## src/rtl/ro_meas_pkg.sv

```systemverilog
// Shared types and default widths for the ring-oscillator measurement controller.
package ro_meas_pkg;

  localparam int RO_MEAS_WIN_W       = 16;
  localparam int RO_MEAS_CNT_W       = 16;
  localparam int RO_MEAS_SYNC_STAGES = 2;

  typedef enum logic [2:0] {
    IDLE,
    SETTLE,
    MEASURE,
    DRAIN,
    DONE
  } ro_meas_state_t;

endpackage

```

## src/rtl/ro_edge_sync.sv

```systemverilog
// Synchronizes an asynchronous oscillator tap and emits a one-cycle pulse per rising edge.
// rst_n is active-high and synchronous, matching the controller that owns this block.
module ro_edge_sync
  import ro_meas_pkg::*;
#(
  parameter int STAGES = RO_MEAS_SYNC_STAGES
) (
  input  logic clk,
  input  logic rst_n,
  input  logic async_i,
  output logic edge_o
);

  logic [STAGES-1:0] sync_q;
  logic              dly_q;

  always_ff @(posedge clk) begin
    if (rst_n) begin
      sync_q <= '0;
      dly_q  <= 1'b0;
    end else begin
      // NOTE: non-blocking so each flop captures its predecessor's pre-edge value.
      sync_q <= {sync_q[STAGES-2:0], async_i};
      dly_q  <= sync_q[STAGES-1];
    end
  end

  assign edge_o = sync_q[STAGES-1] & ~dly_q;

endmodule

```

## src/rtl/ro_meas_ctrl.sv

```systemverilog
// Sequences one ring-oscillator frequency measurement per start: settle, count edges
// over a programmable window, then report a saturating count.
module ro_meas_ctrl
  import ro_meas_pkg::*;
#(
  parameter int WIN_W      = RO_MEAS_WIN_W,
  parameter int CNT_W      = RO_MEAS_CNT_W,
  parameter int SETTLE_CYC = 8
) (
  input  logic             clk,
  input  logic             rst_n,
  input  logic             start,
  input  logic             abort,
  input  logic [WIN_W-1:0] win_len,
  input  logic             ro_out,
  output logic             ro_activate,
  output logic             busy,
  output logic             count_valid,
  output logic [CNT_W-1:0] count,
  output logic             overflow
);

  localparam logic [WIN_W-1:0] SETTLE_LAST = WIN_W'(SETTLE_CYC - 1);

  ro_meas_state_t   state_q, state_d;
  logic [WIN_W-1:0] timer_q, timer_d;
  logic [WIN_W-1:0] win_q, win_d;
  logic [CNT_W-1:0] count_q, count_d;
  logic             ovf_q, ovf_d;
  logic             act_q, busy_q, valid_q;
  logic             ro_edge;

  ro_edge_sync u_sync (
    .clk     (clk),
    .rst_n   (rst_n),
    .async_i (ro_out),
    .edge_o  (ro_edge)
  );

  always_comb begin
    // NOTE: every target gets a default first so no path can infer a latch.
    state_d = state_q;
    timer_d = timer_q;
    win_d   = win_q;
    count_d = count_q;
    ovf_d   = ovf_q;
    case (state_q)
      IDLE: begin
        if (start && !abort) begin
          state_d = SETTLE;
          win_d   = win_len;
          timer_d = '0;
          count_d = '0;
          ovf_d   = 1'b0;
        end
      end
      SETTLE: begin
        if (timer_q == SETTLE_LAST) begin
          timer_d = '0;
          state_d = (win_q == '0) ? DRAIN : MEASURE;
        end else begin
          timer_d = timer_q + WIN_W'(1);
        end
      end
      MEASURE: begin
        // Saturation is tested before incrementing so the count never wraps.
        if (ro_edge) begin
          if (&count_q) ovf_d   = 1'b1;
          else          count_d = count_q + CNT_W'(1);
        end
        if (timer_q == win_q - WIN_W'(1)) state_d = DRAIN;
        else                              timer_d = timer_q + WIN_W'(1);
      end
      DRAIN:   state_d = DONE;
      DONE:    state_d = IDLE;
      default: state_d = IDLE;
    endcase
    // Abort freezes the partial result and drops straight back to IDLE.
    if (abort && state_q != IDLE) begin
      state_d = IDLE;
      count_d = count_q;
      ovf_d   = ovf_q;
    end
  end

  always_ff @(posedge clk) begin
    if (rst_n) begin
      state_q <= IDLE;
      timer_q <= '0;
      win_q   <= '0;
      count_q <= '0;
      ovf_q   <= 1'b0;
      act_q   <= 1'b0;
      busy_q  <= 1'b0;
      valid_q <= 1'b0;
    end else begin
      state_q <= state_d;
      timer_q <= timer_d;
      win_q   <= win_d;
      count_q <= count_d;
      ovf_q   <= ovf_d;
      act_q   <= (state_d == SETTLE) || (state_d == MEASURE);
      busy_q  <= (state_d == SETTLE) || (state_d == MEASURE) || (state_d == DRAIN);
      valid_q <= (state_d == DONE);
    end
  end

  assign ro_activate = act_q;
  assign busy        = busy_q;
  assign count_valid = valid_q;
  assign count       = count_q;
  assign overflow    = ovf_q;

endmodule

```

## config.mk

```make
export PLATFORM = ihp-sg13g2
export DESIGN_NAME = ro_meas_ctrl
export DESIGN_NICKNAME = d
export VERILOG_FILES = /design/src/rtl/ro_meas_pkg.sv /design/src/rtl/ro_edge_sync.sv /design/src/rtl/ro_meas_ctrl.sv
export SDC_FILE = /design/constraint.sdc
export NUM_CORES = 1
export LEC_CHECK = 0
export ABC_AREA = 1
export CAP_MARGIN = 20
export CELL_PAD_IN_SITES_DETAIL_PLACEMENT = 1
export CELL_PAD_IN_SITES_GLOBAL_PLACEMENT = 1
export CORE_MARGIN = 24
export CORE_UTILIZATION = 52
export CTS_CLUSTER_DIAMETER = 150
export DETAILED_ROUTE_END_ITERATION = 12
export DONT_BUFFER_PORTS = 1
export GPL_TIMING_DRIVEN = 0
export PLACE_DENSITY = 0.89
export SLEW_MARGIN = 20
export SYNTH_ARGS = -nofsm -noshare
export SYNTH_HDL_FRONTEND = slang
export SYNTH_SLANG_ARGS = --single-unit
```

## constraint.sdc

```tcl
create_clock -name clk -period 5.2 [get_ports clk]
set_clock_uncertainty 0.1 [all_clocks]
set_input_delay 0.26 -clock clk [delete_from_list [all_inputs] [get_ports clk]]
set_output_delay 0.26 -clock clk [all_outputs]
set_load 0.005 [all_outputs]
```

After elaboration in Yosys (flattened, before gate mapping):

Cells that the tools add are included.

* $add $sub $neg: 3
* eq/ne operators: 14
* mux-type cells: 17
* bitwise operators: 3
* reductions and logical operators: 15

Operator list (count)
* $mux 16: 5
* $pmux 16 s3: 1
* $add 16x1->16 const B: 2
* $pmux 16 s2: 1
* $eq 16x16->1: 1
* $eq 16x3->1 const B: 1
* $logic_not 16->1: 1
* $reduce_and 16->1: 1
* $sub 16x1->16 const B: 1
* $eq 3x2->1 const B: 4
* $mux 3: 4
* $pmux 3 s4: 1
* $ne 2x2->1 const B: 5
* $reduce_and 5->1: 2
* $eq 3x1->1 const B: 2
* $reduce_bool 3->1: 2
* $mux 1: 4
* $eq 3x3->1 const B: 1
* $logic_not 3->1: 1
* $reduce_and 3->1: 1
* $logic_and 1x1->1: 2
* $logic_or 1x1->1: 2
* $not 1->1: 2
* $pmux 1 s2: 1
* other kinds (4): 4

* register bits: 58
* bits of input ports: 21
* output and inout bits: 20
* word-level logic and storage cells: 62

Depth between registers and ports, before layout:

Gate-level depths: netlist of run 1.

* depth after elaboration: 8
* depth in mapped cells: 21
* depth with buffers taken out: 20

Cells and area by module:

A second synthesis of run 1 with hierarchy kept.

* cells, all modules: 455
* area, all modules: 6323.2 um^2

By module, submodules not included
* ro_meas_ctrl: instances 1, cells each 444, area an instance 6100.0 um^2, seq. area each 2645.4 um^2
* ro_edge_sync: instances 1, cells each 11, area an instance 223.2 um^2, seq. area each 147.0 um^2

Least setup slack after synthesis of run 1:

Ideal clock, no wire load.

* kind: reg-to-reg
* start point: reg count_q[1], in the netlist count[1]
* end point: reg count_q[6], in the netlist count[6]
* library setup time: 119 ps
* arrival time: 1694 ps
* required time: 4981 ps
* setup slack: 3287 ps
* cell stages (with the launch flop): 21
* path buffers: 1
* clock period less this slack: 1913 ps
* path through: dfrbpq_1 nand2_2 nor2_2 nand2_1 nor2_1 nand2_1 nor2_2 nand2_1 nor2_2 nand2_1 nor2b_2 nand2_2 nor2b_2 nand2_1 nor2b_2 nand2_2 nand2_2 nand2_2 buf_2 o21ai_1 nor2_1

* word-level cells in the longest chain between the ends: 4
* elaborated cells between the ends (all ways): 7
* those cells by class: add/sub: 1; eq/ne: 1; mux: 3; reduce/logical: 2

RTL lines
* start, declared: line ro_meas_ctrl.sv:28 `logic [CNT_W-1:0] count_q, count_d;`
* start signal, assigned: line ro_meas_ctrl.sv:100 `count_q <= count_d;`
* $add 16x1->16: line ro_meas_ctrl.sv:69 `else count_d = count_q + CNT_W'(1);`
* $mux 16: line ro_meas_ctrl.sv:68 `if (&count_q) ovf_d = 1'b1;`
* $mux 16: line ro_meas_ctrl.sv:67 `if (ro_edge) begin`
* $pmux 16 s2: line ro_meas_ctrl.sv:47 `case (state_q)`

Parallel ways exist; a longest one is shown, timed or not. The select of a mux whose other input is x is not followed.
A chain may end at the register's enable or synchronous reset.

Worst setup path after layout of run 1:

* start point: reg win_q[1]
* end point: reg timer_q[8]

* word-level cells in the longest chain between the ends: 4

RTL lines
* start, declared: line ro_meas_ctrl.sv:27 `logic [WIN_W-1:0] win_q, win_d;`
* start signal, assigned: line ro_meas_ctrl.sv:99 `win_q <= win_d;`
* $sub 16x1->16: line ro_meas_ctrl.sv:71 `if (timer_q == win_q - WIN_W'(1)) state_d = DRAIN;`
* $eq 16x16->1: line ro_meas_ctrl.sv:71
* $ne 2x2->1 (no line)
* $reduce_and 3->1 (no line)
* end signal, assigned: line ro_meas_ctrl.sv:98 `timer_q <= timer_d;`
* end, declared: line ro_meas_ctrl.sv:26 `logic [WIN_W-1:0] timer_q, timer_d;`

No other way between the ends.

==> results.sh, run 1 <==
export IMPL_reg2reg_depth=17
export IMPL_synth_warnings=1
export IMPL_clock_path_buffers=2
export IMPL_synth_xor_area_share_pct=3.14
export IMPL_fin_cells=555
export IMPL_drv_cap=0
export IMPL_status="finished with violations"
export IMPL_diodes=0
export IMPL_die_area_um2=24200
export IMPL_grt_pass1_wl_um=22700
export IMPL_synthTopCellsByCount="80 x nand2_1, 66 x inv_1, 57 x dfrbpq_1"
export IMPL_p_leak_nw=200
export IMPL_ys_seq_area_share_pct=46.5
export IMPL_metal3WireLength_um=5030
export IMPL_post_drt_wl_per_cell_um=25.4
export IMPL_r2r_setup_slack_ns=2.50
export IMPL_slew_viol_final=0
export IMPL_ant_nets=0
export IMPL_viasPerCell=5.77
export IMPL_crit_type="reg2reg"
export IMPL_setup_ws_ns=2.50
export IMPL_drv_fanout=1
export IMPL_synth_distinct_cells=26
export IMPL_whs_path_depth=3
export IMPL_grt_antenna_before_repair=0
export IMPL_synth_most_common_cell="nand2_1"
export IMPL_grt_pass1_vias=3344
export IMPL_max_vdd_ir_drop_v=0.00221
export IMPL_vias=3203
export IMPL_core_um2=10900
export IMPL_slowest_stage="nand4_1"
export IMPL_place_gp_congestion=0.472
export IMPL_totalWireLength_um=14100
export IMPL_port_buffers=0
export IMPL_period_minus_slack_ns=2.70
export IMPL_synth_simple_area_share_pct=28.2
export IMPL_clk_latency_ns=0.33
export IMPL_hold_end="timer_q[0]$_SDFFE_PP0P_"
export IMPL_fmax_mhz=370
export IMPL_place_ws_ns=2.58
export IMPL_initial_core_util_pct=55.0
export IMPL_holdCritPathClass="in2reg"
export IMPL_tap_cells=0
export IMPL_die_y_um=155
export IMPL_routed_wl_metal4_um=910
export IMPL_die_w_um=155
export IMPL_tritoncts="built"
export IMPL_track_usage_pct=8.43
export IMPL_cts_sinks=57
export IMPL_cts_root_buffer="buf_4"
export IMPL_required_ns=5.29
export IMPL_max_slew_margin_pct=88.8
export IMPL_path_cells="nor2_2 -> nand4_1 -> nor3_2 -> nand4_1 -> nor3_2 -> nand3_1 -> nor2_1 -> nand2_2 -> nand2_1 -> nand2_1 -> nand2_1 -> nand3_1 -> nand2_2 -> nand2_2 -> buf_4 -> buf_1 -> o21ai_1"
export IMPL_ys_ff_latch=57
export IMPL_fin_nets=571
export IMPL_finalCritPeriodShare_pct=51.9
export IMPL_worstReg2RegStart="win_q[1]$_SDFFE_PP0P_"
export IMPL_drcViolationCount=0
export IMPL_dp_cells=514
export IMPL_yosysTopAreaCellShare_pct=46.5
export IMPL_cp_arrival_ns=2.79
export IMPL_crit_buf_inv=2
export IMPL_synthMuxAreaShare_pct=0
export IMPL_utilization_pct=66.0
export IMPL_clk_pin_slew_worst_paths_ns=0.03
export IMPL_syn_to_final_growth_pct=20.1
export IMPL_r2r_end="timer_q[8]$_SDFFE_PP0P_"
export IMPL_tightest_slew_ns=0.280
export IMPL_setup_viol=0
export IMPL_dp_hpwl_um=10000
export IMPL_rsz0062_at_grt="no"
export IMPL_hold_violations=0
export IMPL_failed_checks="fanout limit"
export IMPL_synth_ff_type="dfrbpq_1"
export IMPL_ioPinCount=41
export IMPL_drt_metal2_wl_um=8060
export IMPL_num_rows=27
export IMPL_synth_comb_area_leader="simple AND/OR/NAND/NOR gates"
export IMPL_slowest_delay_ns=0.29
export IMPL_synth_cell_area_um2=6010
export IMPL_critPathLaunchType="flop"
export IMPL_drive_gt1_share_pct=7.39
export IMPL_yosys_top_cells_area="dfrbpq_1 46%, nand2_1 9.7%, o21ai_1 6.9%, a21oi_1 6.5%, inv_1 6.0%"
export IMPL_grt_max_degree=17
export IMPL_yosys_area_top_type="dfrbpq_1"
export IMPL_first_pass_iters=4
export IMPL_gr_total_overflow=0
export IMPL_drt_iter0_drc=181
export IMPL_htreeDepth=4
export IMPL_worstPathMaxFanout=8
export IMPL_synth_compound_area_share_pct=14.0
export IMPL_syn_instance_count=445
export IMPL_hold_start="rst_n"
export IMPL_cpLargestDelayFamily="simple AND/OR/NAND/NOR gates"
export IMPL_routed_top_layer="Metal5"
export IMPL_cts_buffers=17
export IMPL_powerDensity_nw_per_um2=153
export IMPL_end_kind="flop"
export IMPL_syn_avg_cell_area_um2=13.5
export IMPL_fin_setup_tns_ns=0
==> cells by family (layout without fill, tap and decap cells) <==
group / Yosys count / count (layout)
and+or+nand+nor: 203 / 203
DFF: 57 / 57
other: 1 / 57
buffers and inverters: 79 / 133
xor gates and xnor gates: 13 / 13
AOI/OAI and AO/OA: 92 / 92
==> cells in the final DEF (no fill, tap or decap) <==
cell           count
nand2_1           80
inv_1             73
dfrbpq_1          57
tiehi             57
o21ai_1           46
a21oi_1           43
nor2_1            43
buf_1             21
nand3_1           20
nor3_1            18
dlygate4sd3_1     17
buf_8             16
xnor2_1           12
nand2_2            9
nor2b_1            8
nand4_1            5
nand2b_1           5
nor2_2             4
buf_4              4
nor2b_2            3
nor3_2             3
nor4_1             3
nand3b_1           2
a22oi_1            2
buf_2              1
xor2_1             1
inv_2              1
a221oi_1           1
==> final cells by class <==
class | count | area, um^2
multi-input combinational | 308 | 2730
sequential | 57 | 2790
clock inverter | 7 | 38.1
fill | 790 | 3710
clock buffer | 17 | 392
tie | 57 | 414
buffer | 12 | 111
timing repair buffer | 30 | 372
inverter | 67 | 367
==> state kept, by name (all words and copies together), names as in the netlist <==
register and flops:
u_sync.dly_q 1, timer_q 16, state_q 3, busy 1, win_q 16, count 16
u_sync.sync_q 2, ro_activate 1, overflow 1
==> worst reg2reg max path, delay by kind of cell (launching register included) <==
family / cells / stage delay, ns
simple gates: 14 / 1.84
buf+inv: 2 / 0.26
flops: 1 / 0.22
compound gates: 1 / 0.13
==> through the flow <==
step	hold WS, ns	instance area, um^2	power [mW]
after floorplan	0.146	6410	0.699
after global placement	0.154	6410	0.718
after detailed placement	0.157	6510	0.725
after CTS	0.00274	7210	1.11
after global routing	0.00245	7210	1.15
final	0.00372	7210	1.11
==> repair_timing <==
action / CTS / global route
setup buffers: 0 / 0
gates resized for setup: 0 / 0
setup endpoints to repair: 0 / 0
hold buffers: 17 / 0
endpoints found under the hold margin: 18 / 0
==> worst max-delay path by stage <==
stage                                startpoint                       end  cells past startpoint
after floorplan           count[1]$_SDFFE_PP0P_     count[6]$_SDFFE_PP0P_                     20
after global placement    win_q[1]$_SDFFE_PP0P_  timer_q[11]$_SDFFE_PP0P_                     16
after detailed placement  win_q[0]$_SDFFE_PP0P_   timer_q[6]$_SDFFE_PP0P_                     17
after CTS                 win_q[0]$_SDFFE_PP0P_   timer_q[8]$_SDFFE_PP0P_                     17
after global routing      win_q[1]$_SDFFE_PP0P_   timer_q[6]$_SDFFE_PP0P_                     17
final                     win_q[1]$_SDFFE_PP0P_   timer_q[8]$_SDFFE_PP0P_                     17
==> routing by layer <==
| metal | GRT usage, % | up-vias |
|---|---|---|
| Metal3 | 11.1 | 101 |
| Metal5 | 0 | - |
| Metal2 | 23.7 | 1456 |
| Metal4 | 0.531 | 4 |
| Metal1 | - | 1642 |
==> power by group <==
part	total (mW)	switching (mW)	internal, mW
Sequential	0.628	0.0113	0.617
Clock	0.373	0.137	0.235
Combinational	0.104	0.0653	0.0388
Total	1.11	0.214	0.891
No activity file was read; power rests on OpenSTA's default activity.
==> run 2, diff against run 1 <==
ABC_AREA = 0   (was 1)
CORE_UTILIZATION = 45   (was 52)
PLACE_DENSITY = 0.8   (was 0.89)
clock period = 2.2 ns   (was 5.2 ns; I/O delays follow)
==> run 2 against run 1 <==
  * The flow still finishes with violations (fanout limit)
  * Utilization down 10 points
  * Power rose by 130%
  * Via count is 7.9% higher
  * Routed wire length grew 4.2%
  * Highest routed layer unchanged
==> results.sh, run 2 <==
export IMPL_status="finished with violations"
export IMPL_failed_checks="fanout limit"
export IMPL_post_drt_wl_per_cell_um=25.8
export IMPL_gr_total_overflow=0
export IMPL_register_area_um2=2790
export IMPL_tightest_slew_ns=0.322
export IMPL_die_y_um=168
export IMPL_crit_cells=12
export IMPL_max_slew_margin_pct=87.2
export IMPL_synth_warnings=1
export IMPL_whs_ns=0.0743
export IMPL_grt_pass1_vias=3587
export IMPL_tap_cells=0
export IMPL_syn_instance_count=448
export IMPL_core_um2=14100
export IMPL_totalWireLength_um=14700
export IMPL_first_pass_iters=4
export IMPL_ys_seq_area_share_pct=42.9
export IMPL_ioPinCount=41
export IMPL_seq_power_share_pct=56.6
export IMPL_slowest_delay_ns=0.25
export IMPL_yosysTopAreaCellShare_pct=42.9
export IMPL_place_gp_congestion=0.485
export IMPL_final_cell_mix="57 x dfrbpq_1, 57 x tiehi, 51 x nand2_1"
export IMPL_crit_type="reg2reg"
export IMPL_syn_to_final_growth_pct=20.4
export IMPL_critPathLaunchType="flop"
export IMPL_die_area_um2=28300
export IMPL_metal3WireLength_um=6160
export IMPL_num_rows=31
export IMPL_ant_nets=0
export IMPL_finalCritPeriodShare_pct=95.7
export IMPL_die_w_um=168
export IMPL_crit_buf_inv=4
export IMPL_yosys_area_top_type="dfrbpq_1"
export IMPL_path_cells="buf_1 -> xnor2_1 -> nand4_1 -> mux2_1 -> o21ai_1 -> nand4_1 -> or2_1 -> buf_4 -> buf_8 -> buf_1 -> a22oi_1 -> o21ai_1"
export IMPL_slowest_stage="xnor2_1"
export IMPL_port_buffers=0
export IMPL_grt_max_degree=17
export IMPL_pwr_share_comb_pct=8.6
export IMPL_drt_metal2_wl_um=7970
export IMPL_hold_violations=0
export IMPL_synth_ff_type="dfrbpq_1"
export IMPL_clock_path_buffers=2
export IMPL_track_usage_pct=7.26
export IMPL_synthTopCellsByCount="57 x dfrbpq_1, 51 x nand2_1, 48 x a21oi_1"
export IMPL_multiInputGateArea_um2=3300
export IMPL_synth_distinct_cells=33
export IMPL_htreeDepth=4
export IMPL_vias=3457
export IMPL_cts_sinks=57
export IMPL_drv_fanout=1
export IMPL_drive_gt1_share_pct=5.80
export IMPL_cp_arrival_ns=2.21
export IMPL_worstPathMaxFanout=8
export IMPL_routed_wl_metal4_um=516
export IMPL_p_sw_uw=463
export IMPL_initial_core_util_pct=46.3
export IMPL_tritoncts="built"
export IMPL_reg2reg_depth=12
export IMPL_fmax_mhz=475
export IMPL_drt_iter0_drc=272
export IMPL_clk_latency_ns=0.34
export IMPL_netSwitchingFraction_pct=18.2
export IMPL_grt_antenna_before_repair=0
export IMPL_diodes=0
export IMPL_dp_hpwl_um=11000
export IMPL_viasPerCell=6.08
export IMPL_cts_buffers=17
export IMPL_max_vdd_ir_drop_v=0.00527
export IMPL_drv_cap=0
export IMPL_drcViolationCount=0
export IMPL_clkPwrFrac_pct=34.7
export IMPL_end_kind="flop"
export IMPL_slew_viol_final=0
export IMPL_fin_nets=585
export IMPL_whs_path_depth=5
export IMPL_grt_pass1_wl_um=23500
export IMPL_clk_pin_slew_worst_paths_ns=0.03
export IMPL_synth_most_common_cell="dfrbpq_1"
export IMPL_routed_top_layer="Metal5"
export IMPL_cpLargestDelayFamily="simple AND/OR/NAND/NOR gates"
export IMPL_holdCritPathClass="in2reg"
export IMPL_cts_root_buffer="buf_4"
export IMPL_yosys_top_cells_area="dfrbpq_1 43%, a21oi_1 6.7%, nand2_1 5.7%, nor2_1 3.8%, nand2b_1 3.6%"
export IMPL_synth_cell_area_um2=6510
export IMPL_p_leak_nw=368
export IMPL_ys_ff_latch=57
export IMPL_internal_power_mw=2.08
export IMPL_setup_viol=0
export IMPL_required_ns=2.31
export IMPL_nFillCells=986
export IMPL_dpl_cell_area_um2=7040
export IMPL_powerDensity_nw_per_um2=325
export IMPL_period_minus_slack_ns=2.11
export IMPL_final_cell_area_um2=7830
export IMPL_syn_avg_cell_area_um2=14.5
-- run 2: worst paths after layout --
path              slack (ns)                          end                         from
hold / removal          0.07        state_q[0]$_SDFF_PP0_                        abort
setup / recovery        0.09     timer_q[15]$_SDFFE_PP0P_     timer_q[14]$_SDFFE_PP0P_
hold reg to reg         0.16  u_sync.sync_q[1]$_SDFF_PP0_  u_sync.sync_q[0]$_SDFF_PP0_
setup reg to reg        0.09     timer_q[15]$_SDFFE_PP0P_     timer_q[14]$_SDFFE_PP0P_
-- run 2: final cells by class --
type | count | area share (%)
Multi-Input combinational cell | 342 | 42.1
Tie cell | 57 | 5.28
Timing Repair Buffer | 41 | 6.19
Inverter | 9 | 0.626
Buffer | 39 | 4.63
Clock inverter | 7 | 0.487
Clock buffer | 17 | 5.00
Sequential cell | 57 | 35.7
-- run 2: routing by layer --
metal | GRT usage, % | up-vias
Metal4 | 0.427 | 6
Metal2 | 18.7 | 1613
Metal3 | 10.9 | 80
Metal1 | - | 1758
Metal5 | 0 | -
-- run 2: power groups by stage --
stage	registers, mW	logic, mW	clock network, mW
final	1.44	0.220	0.885
after global placement	1.46	0.172	0
after detailed placement	1.46	0.186	0
after floorplan	1.45	0.143	0
after CTS	1.44	0.211	0.907
after global routing	1.44	0.244	0.959
-- run 2: metrics by stage --
stage          total power [mW]  TNS, ns  worst slack [ns]  utilization (%)  std cells
3_3_place_gp               1.63        0             0.143             49.2        504
2_1_floorplan              1.59        0             0.329                -        504
4_1_cts                    2.56        0            0.0407             55.5        567
3_5_place_dp               1.64   -0.182           -0.0235             50.1        522
5_1_grt                    2.65  -0.0808           -0.0230             55.7        569
6_report                   2.55        0            0.0944             55.7        569
-- run 2: timing repair --
action                                  CTS  global route
endpoints found under the setup margin   10            12
endpoints found under the hold margin    32             0
setup buffers                             1             2
resized for setup                         0             3
pin swaps                                 0             2
hold buffers                             20             0
-- run 2: tightest hold or removal path, cell delays in order --
cell and delay [ns]:
nor2b_1 0.04, nor2b_1 0.08, buf_1 0.07, a21oi_1 0.08, a21oi_1 0.09
-- run 2: logic make-up (layout without fill, tap and decap cells) --
kind of cell | after synthesis | in the layout | share of synthesized area (%)
buffers and inverters | 48 | 113 | 6.33
AOI/OAI and AO/OA | 98 | 98 | 14.7
other | 1 | 57 | 0.112
and+or+nand+nor | 220 | 220 | 30.3
xor gates and xnor gates | 19 | 19 | 4.24
muxes | 5 | 5 | 1.39
DFF | 57 | 57 | 42.9
